===== src/rtl/pmp_pkg.sv =====
// Shared types and constants for the pmp_array pattern matcher.
package pmp_pkg;

  typedef enum logic [1:0] {
    OP_DATA   = 2'd0,
    OP_LOAD   = 2'd1,
    OP_SETLEN = 2'd2,
    OP_CLEAR  = 2'd3
  } opcode_t;

  typedef enum logic {
    ST_IDLE = 1'b0,
    ST_ACK  = 1'b1
  } state_t;

  localparam int OP_LSB       = 0;
  localparam int IDX_LSB      = 4;
  localparam int LEN_LSB      = 8;
  localparam int MASK_SEL_BIT = 12;
  localparam int FIELD_W      = 4;
  localparam int CNT_W        = 8;

endpackage


===== src/rtl/pmp_channel.sv =====
// One matcher channel: handshake FSM, pattern (and, with PMP_MASK_EN, mask)
// storage, match pointer and saturating match counter.
module pmp_channel
  import pmp_pkg::*;
#(
  parameter int DATA_W    = 64,
  parameter int CTRL_W    = 16,
  parameter int PAT_DEPTH = 4
) (
  input  logic              clk,
  input  logic              reset,
  input  logic [DATA_W-1:0] data,
  input  logic [CTRL_W-1:0] control,
  input  logic              data_ready,
  output logic              data_accepted,
  output logic              pattern_accepted,
  output logic [CNT_W-1:0]  match_cnt
);

  // Handshake: 4-phase. data_ready rises with data/control stable; the command
  // executes on the IDLE->ACK edge and data_accepted rises the next cycle.
  // data_ready falls only after data_accepted is seen; data_accepted then falls.
  state_t state;

  logic [DATA_W-1:0] pattern [PAT_DEPTH];
`ifdef PMP_MASK_EN
  logic [DATA_W-1:0] mask [PAT_DEPTH];
  logic [DATA_W-1:0] msk_ptr;
`endif

  logic [FIELD_W-1:0] ptr;
  logic [FIELD_W:0]   len;

  opcode_t            op;
  logic [FIELD_W-1:0] idx;
  logic [FIELD_W-1:0] len_req;
  logic               idx_ok;
  logic               at_last;
  logic [DATA_W-1:0]  pat_ptr;
  logic               hit_ptr;
  logic               hit_zero;
  logic [CNT_W-1:0]   cnt_next;
  logic               unused_ctrl;

  assign op          = opcode_t'(control[OP_LSB +: 2]);
  assign idx         = control[IDX_LSB +: FIELD_W];
  assign len_req     = control[LEN_LSB +: FIELD_W];
  assign idx_ok      = {1'b0, idx} < (FIELD_W+1)'(PAT_DEPTH);
  assign at_last     = {1'b0, ptr} == len - (FIELD_W+1)'(1);
  assign cnt_next    = (match_cnt == '1) ? match_cnt : match_cnt + CNT_W'(1);
  assign unused_ctrl = ^control;

  always_comb begin
    pat_ptr = '0;
`ifdef PMP_MASK_EN
    msk_ptr = '1;
`endif
    for (int k = 0; k < PAT_DEPTH; k++) begin
      if (ptr == FIELD_W'(k)) begin
        pat_ptr = pattern[k];
`ifdef PMP_MASK_EN
        msk_ptr = mask[k];
`endif
      end
    end
`ifdef PMP_MASK_EN
    hit_ptr  = (data & msk_ptr) == (pat_ptr & msk_ptr);
    hit_zero = (data & mask[0]) == (pattern[0] & mask[0]);
`else
    hit_ptr  = data == pat_ptr;
    hit_zero = data == pattern[0];
`endif
  end

  always_ff @(posedge clk) begin
    if (reset) begin
      state            <= ST_IDLE;
      data_accepted    <= 1'b0;
      pattern_accepted <= 1'b0;
      match_cnt        <= '0;
      ptr              <= '0;
      len              <= '0;
      for (int k = 0; k < PAT_DEPTH; k++) begin
        pattern[k] <= '0;
`ifdef PMP_MASK_EN
        mask[k]    <= '1;
`endif
      end
    end else begin
      case (state)
        ST_IDLE: begin
          if (data_ready) begin
            state         <= ST_ACK;
            data_accepted <= 1'b1;
            case (op)
              OP_DATA: begin
                if (len == '0) begin
                  ptr <= '0;
                end else if (hit_ptr) begin
                  if (at_last) begin
                    pattern_accepted <= 1'b1;
                    match_cnt        <= cnt_next;
                    ptr              <= '0;
                  end else begin
                    ptr <= ptr + FIELD_W'(1);
                  end
                end else if (hit_zero) begin
                  // Restart only from pattern[0]; no deeper fallback.
                  if (len == (FIELD_W+1)'(1)) begin
                    pattern_accepted <= 1'b1;
                    match_cnt        <= cnt_next;
                    ptr              <= '0;
                  end else begin
                    ptr <= FIELD_W'(1);
                  end
                end else begin
                  ptr <= '0;
                end
              end
              OP_LOAD: begin
                if (idx_ok) begin
                  for (int k = 0; k < PAT_DEPTH; k++) begin
                    if (idx == FIELD_W'(k)) begin
`ifdef PMP_MASK_EN
                      if (control[MASK_SEL_BIT]) mask[k] <= data;
                      else                       pattern[k] <= data;
`else
                      pattern[k] <= data;
`endif
                    end
                  end
                  ptr              <= '0;
                  pattern_accepted <= 1'b0;
                end
              end
              OP_SETLEN: begin
                if ({1'b0, len_req} > (FIELD_W+1)'(PAT_DEPTH))
                  len <= (FIELD_W+1)'(PAT_DEPTH);
                else
                  len <= {1'b0, len_req};
                ptr <= '0;
              end
              OP_CLEAR: begin
                pattern_accepted <= 1'b0;
                match_cnt        <= '0;
                ptr              <= '0;
              end
              default: ;
            endcase
          end
        end
        ST_ACK: begin
          if (!data_ready) begin
            state         <= ST_IDLE;
            data_accepted <= 1'b0;
          end
        end
        default: begin
          state         <= ST_IDLE;
          data_accepted <= 1'b0;
        end
      endcase
    end
  end

endmodule


===== src/rtl/pmp_array.sv =====
// Array of NUM_CH independent pattern-matcher channels; only slices the buses.
// Optional masked compare is enabled by defining PMP_MASK_EN.
module pmp_array
  import pmp_pkg::*;
#(
  parameter int NUM_CH    = 4,
  parameter int DATA_W    = 64,
  parameter int CTRL_W    = 16,
  parameter int PAT_DEPTH = 4
) (
  input  logic                    clk,
  input  logic                    reset,
  input  logic [NUM_CH*DATA_W-1:0] data,
  input  logic [NUM_CH*CTRL_W-1:0] control,
  input  logic [NUM_CH-1:0]        data_ready,
  output logic [NUM_CH-1:0]        data_accepted,
  output logic [NUM_CH-1:0]        pattern_accepted,
  output logic [NUM_CH*CNT_W-1:0]  match_cnt
);

  for (genvar i = 0; i < NUM_CH; i++) begin : g_ch
    pmp_channel #(
      .DATA_W    (DATA_W),
      .CTRL_W    (CTRL_W),
      .PAT_DEPTH (PAT_DEPTH)
    ) u_ch (
      .clk              (clk),
      .reset            (reset),
      .data             (data[i*DATA_W +: DATA_W]),
      .control          (control[i*CTRL_W +: CTRL_W]),
      .data_ready       (data_ready[i]),
      .data_accepted    (data_accepted[i]),
      .pattern_accepted (pattern_accepted[i]),
      .match_cnt        (match_cnt[i*CNT_W +: CNT_W])
    );
  end

endmodule


===== config.mk =====
export PLATFORM = asap7
export DESIGN_NAME = pmp_array
export DESIGN_NICKNAME = d
export VERILOG_FILES = /design/src/rtl/pmp_pkg.sv /design/src/rtl/pmp_channel.sv /design/src/rtl/pmp_array.sv
export SDC_FILE = /design/constraint.sdc
export NUM_CORES = 2
export LEC_CHECK = 0
export BUFFER_PORTS_ARGS = -buffer_cell BUFx2_ASAP7_75t_R
export CORE_ASPECT_RATIO = 1.5
export CORE_MARGIN = 0.75
export CORE_UTILIZATION = 45
export CORNER = BC
export CTS_CLUSTER_DIAMETER = 30
export DETAILED_ROUTE_END_ITERATION = 12
export MAX_ROUTING_LAYER = M5
export SYNTH_ARGS = -nofsm -noshare
export SYNTH_HDL_FRONTEND = slang
export SYNTH_SLANG_ARGS = --single-unit

===== constraint.sdc =====
# times in ps, capacitances in fF
create_clock -name clk -period 400 [get_ports clk]
set_input_delay 40 -clock clk [delete_from_list [all_inputs] [get_ports clk]]
set_output_delay 40 -clock clk [all_outputs]
set_load 0.5 [all_outputs]

==> Yosys cells after proc, flatten, opt, wreduce, memory -nomap -nowiden <==
Memory sizes are Yosys's and may differ from the RTL's.
Cells that the tools add are included.
{ "op_classes": {"n_eq_ne": 84, "n_bitwise": 20, "magnitude_cmp": 8, "n_reduce_logical": 48, "div": 0, "n_addsub": 12, "n_mux": 250, "shifts": 0, "mul": 0} }
{ "op_table": {"columns": ["cell", "n"], "rows": [
  ["$mux 64", 32],
  ["$eq 64x64->1", 8],
  ["$mux 8", 24],
  ["$mux 1", 158],
  ["$mux 4", 20],
  ["$eq 4x2->1 const B", 16],
  ["$pmux 8 s2", 4],
  ["$pmux 4 s3", 4],
  ["$add 8x1->8 const B", 4],
  ["$eq 4x1->1 const B", 8],
  ["$eq 8x8->1 const B", 4],
  ["$logic_not 4->1", 8],
  ["$reduce_and 8->1", 4],
  ["$reduce_and 7->1", 4],
  ["$ne 2x2->1 const B", 12],
  ["$ne 3x1->1 const B", 8],
  ["$reduce_and 3->1", 8],
  ["$eq 4x5->1", 4],
  ["$eq 5x1->1 const B", 4],
  ["$logic_not 5->1", 4],
  ["$sub 5x1->5 const B", 4],
  ["$add 4x1->4 const B", 4],
  ["$eq 2x2->1 const B", 8],
  ["$gt 4x3->1 const B", 4],
  ["other kinds (13)", 64]
]} }
{ "totals": {"memories": 4, "register_bits": 80, "mem_bits_ro": 0, "ram_bits": 1024, "latch_bits": 0} }
{ "memory_table": {"columns": ["name", "words", "width", "read_ports", "rd_clocked_by_memory_dff", "write_ports", "line", "source"], "rows": [
  ["g_ch[0].u_ch.pattern", 4, 64, 4, 0, 4, "pmp_channel.sv:25", "logic [DATA_W-1:0] pattern [PAT_DEPTH];"],
  ["g_ch[1].u_ch.pattern", 4, 64, 4, 0, 4, "pmp_channel.sv:25", null],
  ["g_ch[2].u_ch.pattern", 4, 64, 4, 0, 4, "pmp_channel.sv:25", null],
  ["g_ch[3].u_ch.pattern", 4, 64, 4, 0, 4, "pmp_channel.sv:25", null]
]} }

==> Logic depth before layout (Yosys ltp) <==
{ "depth": {"word_depth": 9, "depth_mapped": 15} }

==> By module <==
From an unflattened synthesis, not the netlist that was laid out.
{ "hier_totals": {"hier_cells": 7114, "area_unflattened_um2": 921.543} }
{ "modules_own_cells": {"columns": ["mod", "cells_each", "n_inst", "seq_area_each_um2", "area_each_um2"], "rows": [
  ["pmp_channel (g_ch[2].u_ch)", 1976, 1, 79.898, 235.234],
  ["pmp_channel (g_ch[0].u_ch)", 1774, 1, 79.898, 233.295],
  ["pmp_channel (g_ch[1].u_ch)", 1741, 1, 79.898, 231.049],
  ["pmp_channel (g_ch[3].u_ch)", 1623, 1, 79.898, 221.966]
]} }

==> Worst setup path before layout <==
No wires, ideal clock.
{ "synth_path": {"kind": "register to register", "start": "register g_ch[2].u_ch.ptr[2]", "end": "register g_ch[2].u_ch.match_cnt[5]", "stages_incl_launch_ff": 15, "setup_time_ps": 15.1, "path_slack_ps": 22.3, "t_arrival_ps": 362.6, "period_less_slack_ps": 377.7, "cell_sequence": "DFFHQNx1 -> BUFx4f -> INVx3 -> BUFx3 -> OR5x1 -> AND4x1 -> OR4x1 -> OR5x1 -> OR4x1 -> OR4x1 -> OA211x2 -> AOI211x1 -> BUFx6f -> AND4x1 -> OA21x2"} }
{ "synth_between": {"elab_chain_len": 9, "word_cells_on_any_way": 17, "cone_classes": "eq/ne (8); mux (7); reduce/logical (2)"} }
{ "synth_rtl": {"columns": ["element", "line", "source"], "rows": [
  ["start, declared", "pmp_channel.sv:31", "logic [FIELD_W-1:0] ptr;"],
  ["start signal, assigned", "pmp_channel.sv:105", "ptr <= ptr + FIELD_W'(1);"],
  ["$logic_not 4->1", "pmp_channel.sv:59", "if (ptr == FIELD_W'(k)) begin"],
  ["$mux 64 (4 in series)", "pmp_channel.sv:59", null],
  ["$eq 64x64->1", "pmp_channel.sv:70", "hit_ptr = data == pat_ptr;"],
  ["$mux 8", "pmp_channel.sv:99", "end else if (hit_ptr) begin"],
  ["$mux 8", "pmp_channel.sv:97", "if (len == '0) begin"],
  ["$pmux 8 s2", "pmp_channel.sv:95", "case (op)"],
  ["end signal, assigned", "pmp_channel.sv:102", "match_cnt <= cnt_next;"],
  ["end signal, assigned", "pmp_channel.sv:111", "match_cnt <= cnt_next;"],
  ["end, declared", "pmp_channel.sv:17", "output logic [CNT_W-1:0] match_cnt"]
]} }
Parallel ways exist; a longest one is shown, timed or not. The select of a mux whose other input is x is not followed.
A chain may end at the register's enable or synchronous reset.

==> Final worst setup path <==
{ "layout_path": {"start": "register g_ch[3].u_ch.ptr[3]", "end": "register g_ch[3].u_ch.match_cnt[7]"} }
{ "layout_between": {"elab_chain_len": 9, "word_cells_on_any_way": 17, "cone_classes": "eq/ne (8); mux (7); reduce/logical (2)"} }
{ "layout_rtl": {"columns": ["element", "line"], "rows": [
  ["start, declared", "pmp_channel.sv:31"],
  ["start signal, assigned", "pmp_channel.sv:105"],
  ["$logic_not 4->1", "pmp_channel.sv:59"],
  ["$mux 64 (4 in series)", "pmp_channel.sv:59"],
  ["$eq 64x64->1", "pmp_channel.sv:70"],
  ["$mux 8", "pmp_channel.sv:99"],
  ["$mux 8", "pmp_channel.sv:97"],
  ["$pmux 8 s2", "pmp_channel.sv:95"],
  ["end signal, assigned", "pmp_channel.sv:102"],
  ["end signal, assigned", "pmp_channel.sv:111"],
  ["end, declared", "pmp_channel.sv:17"]
]} }
Parallel ways exist; a longest one is shown, timed or not. The select of a mux whose other input is x is not followed.

==> flow_metrics.env <==
export IMPL_synth_warnings=1
export IMPL_post_route_util_pct=52.99
export IMPL_critPathArrivalTime_ps=484
export IMPL_finalSetupTns_ps=-203.0
export IMPL_grt_total_usage_pct=16.90
export IMPL_path_max_fanout=24
export IMPL_end_kind="flip-flop"
export IMPL_vias=65160
export IMPL_async_flop_share_pct=0
export IMPL_cts_buffers=56
export IMPL_dr_wl_m4_um=1648
export IMPL_synth_cells=6443
export IMPL_critPathRequiredTime_ps=461
export IMPL_coreArea_um2=1893
export IMPL_cts_buffer_depth=3
export IMPL_port_buffers=341
export IMPL_cts_clk_slew_worst_paths_ps=20
export IMPL_ys_top_cells_by_area="DFFHQNx1, OAI21x1, OA21x2"
export IMPL_place_congestion=0.6443
export IMPL_routed_top_layer="M5"
export IMPL_synth_top_area_cell="DFFHQNx1"
export IMPL_tritoncts="built"
export IMPL_yosysUniqueCellTypes=45
export IMPL_syn_num_nets=6769
export IMPL_totalWireLength_um=23080
export IMPL_clock_sink_count=1096
export IMPL_peakVddDrop_mv=5.846
export IMPL_ant_nets=0
export IMPL_diodes=0
export IMPL_rr_worst_depth=14
export IMPL_fin_ws_ps=-23.20
export IMPL_hold_path_cell_count=4
export IMPL_drive_above_1_share_pct=47.53
export IMPL_cap_violations=0
export IMPL_grt_pass1_wl_um=33840
export IMPL_finalCritPeriodShare_pct=105.8
export IMPL_avgSynthCellArea_um2=0.1330
export IMPL_dieArea_um2=2039
export IMPL_finalSetupViolations=17
export IMPL_holdPathEnd="g_ch[1].u_ch.pattern[0][18]$_SDFFCE_PN0P_"
export IMPL_r2r_start="g_ch[3].u_ch.ptr[3]$_SDFFE_PP0P_"
export IMPL_outcome="finished, violations left"
export IMPL_max_freq_ghz=2.363
export IMPL_clock_latency_ps=81
export IMPL_wire_per_inst_um=2.816
export IMPL_dp_hpwl_um=15230
export IMPL_fin_skew_ps=11.79
export IMPL_drt_m2_wl_um=8733
export IMPL_violations="setup timing"
export IMPL_drc_errors=0
export IMPL_num_rows=197
export IMPL_synthMostInstantiatedCell="DFFHQNx1"
export IMPL_syn_to_final_growth_pct=17.09
export IMPL_p_leak_nw=742.2
export IMPL_htree_levels=2
export IMPL_powerDensity_nw_per_um2=8854
export IMPL_relSlewSlack_pct=5.264
export IMPL_drtPass1Iterations=4
export IMPL_rsz0062_at_grt="true"
export IMPL_cp_start_kind="flip-flop"
export IMPL_avgViaCountPerCell=7.950
export IMPL_regArea_um2=319.7
export IMPL_synth_commonest_cells="DFFHQNx1, OA21x2, OAI21x1"
export IMPL_min_period_ps=423.2
export IMPL_initial_core_util_pct=45.26
export IMPL_synth_top_cell_area_share_pct=37.31
export IMPL_overflow=0
export IMPL_hold_path_class="in -> reg"
export IMPL_crit_type="reg -> reg"
export IMPL_regToRegEndpoint="g_ch[3].u_ch.match_cnt[7]$_SDFFE_PP0P_"
export IMPL_finalHoldViolations=0
export IMPL_tightest_slew_ps=303.2
export IMPL_drv_slew=0
export IMPL_ys_flop_type="DFFHQNx1"
export IMPL_drt_iter0_drc=1419
export IMPL_ios=366
export IMPL_fin_nets=7984
export IMPL_seq_area_frac_synth_pct=37.31
export IMPL_clockRootBuffer="BUFx16f"
export IMPL_r2r_slack_ps=-23
export IMPL_n_fill_cell=9635
export IMPL_die_height_um=54.94
export IMPL_first_global_vias=58890
export IMPL_grt_max_degree=108
export IMPL_multi_input_area_um2=467.6
export IMPL_ys_ff_latch=1096
export IMPL_m3_length_um=12190
export IMPL_hp_start="data[82]"
export IMPL_fp_dieW_um=37.12
export IMPL_syn_area_um2=856.6
cells by family (layout without fill, tap and decap cells):
family / Yosys count / after routing / synth area share [%]
adder cells (fa/ha/maj): 4 / 4 / 0.06127
AND/OR/NAND/NOR: 1235 / 1237 / 13.57
AO/OA/AOI/OAI: 2442 / 2445 / 32.35
XOR/XNOR: 444 / 444 / 8.313
buffers and inverters: 1222 / 2478 / 8.400
flip-flops: 1096 / 1096 / 37.31
repair_timing:
action | 4_1_cts | 5_1_grt
resized for setup | 11 | 64
endpoints found under the setup margin | 21 | 32
setup buffers | 10 | 30
hold buffers | 1051 | 1
gates cloned | 6 | 14
pin swaps | 14 | 38
hold endpoints to repair | 1065 | 1
worst max-delay path, stage by stage (launching register included):
cell,delay (ps)
DFFHQNx1,43
BUFx3,17
INVx1,8
OR3x1,17
BUFx6f,18
OA222x2,35
XNOR2x2,28
OR4x1,33
OR4x1,29
OR4x1,32
BUFx6f,17
AO221x2,31
AO31x2,24
OR5x1,37
AOI21x1,9
state kept, by name (all words and copies together), names as in the netlist:
name,count
g_ch.u_ch.len,12
g_ch.u_ch.ptr,16
g_ch.u_ch.data_accepted,4
g_ch.u_ch.state,4
g_ch.u_ch.pattern,1024
g_ch.u_ch.pattern_accepted,4
g_ch.u_ch.match_cnt,32
area by class of cell:
| class | instances | area share [%] |
|---|---|---|
| multi-input cells | 4130 | 46.62 |
| flip-flops and latches | 1096 | 31.87 |
| repair buffers | 1726 | 14.00 |
| clock buffers | 86 | 3.031 |
| inverters | 648 | 2.845 |
| well taps | 493 | 1.433 |
| clock inverters | 18 | 0.2064 |
where the power goes:
group,internal (mW),switching (mW),total [mW]
clock network,2.30,1.58,3.87
logic,0.416,0.408,0.825
registers,4.16,0.0229,4.18
metal layers:
layer | global-route usage (%) | vias to the layer above
M2 | 29.23 | 36630
M6 | - | 0
M3 | 29.24 | 3102
M5 | 2.086 | 0
M7 | - | -
M1 | - | 25150
M4 | 1.833 | 282
how the worst max path moves through the flow:
stage | from | endpoint | slack, ps
2_1_floorplan | g_ch[2].u_ch.ptr[2]$_SDFFE_PP0P_ | g_ch[2].u_ch.match_cnt[5]$_SDFFE_PP0P_ | 22
3_3_place_gp | g_ch[2].u_ch.ptr[1]$_SDFFE_PP0P_ | g_ch[2].u_ch.match_cnt[2]$_SDFFE_PP0P_ | -9
3_5_place_dp | g_ch[2].u_ch.ptr[1]$_SDFFE_PP0P_ | g_ch[2].u_ch.match_cnt[2]$_SDFFE_PP0P_ | -11
4_1_cts | g_ch[3].u_ch.ptr[1]$_SDFFE_PP0P_ | g_ch[3].u_ch.match_cnt[2]$_SDFFE_PP0P_ | -11
5_1_grt | g_ch[3].u_ch.ptr[3]$_SDFFE_PP0P_ | g_ch[3].u_ch.match_cnt[2]$_SDFFE_PP0P_ | -28
6_report | g_ch[3].u_ch.ptr[3]$_SDFFE_PP0P_ | g_ch[3].u_ch.match_cnt[7]$_SDFFE_PP0P_ | -23
per-stage QoR:
stage               area, um2  power [mW]  hold slack [ps]  cells  setup slack, ps
finish                   1003       8.881            13.18   8197           -23.20
global route             1003       9.042            4.957   8197           -28.10
CTS                     995.7       8.913          0.03982   8155           -10.69
detailed placement      884.4       4.949            39.41   6984           -10.56
global placement        884.4       4.947            39.15   6984           -9.345
floorplan               856.6       4.733            37.96   6443            22.30
layout by cell type (no fill, tap or decap), types with 196 or more instances in the layout:
| master | Yosys | layout |
|---|---|---|
| DFFHQNx1 | 1096 | 1091 |
| AND2x2 | 249 | 246 |
| OA21x2 | 717 | 717 |
| OR3x1 | 445 | 435 |
| BUFx2 | 522 | 1396 |
| INVx1 | 642 | 642 |
| XNOR2x2 | 196 | 196 |
| XOR2x2 | 248 | 248 |
| AO21x1 | 590 | 590 |
| OAI21x1 | 673 | 673 |
Note: power is estimated with default switching activity, not from simulation.
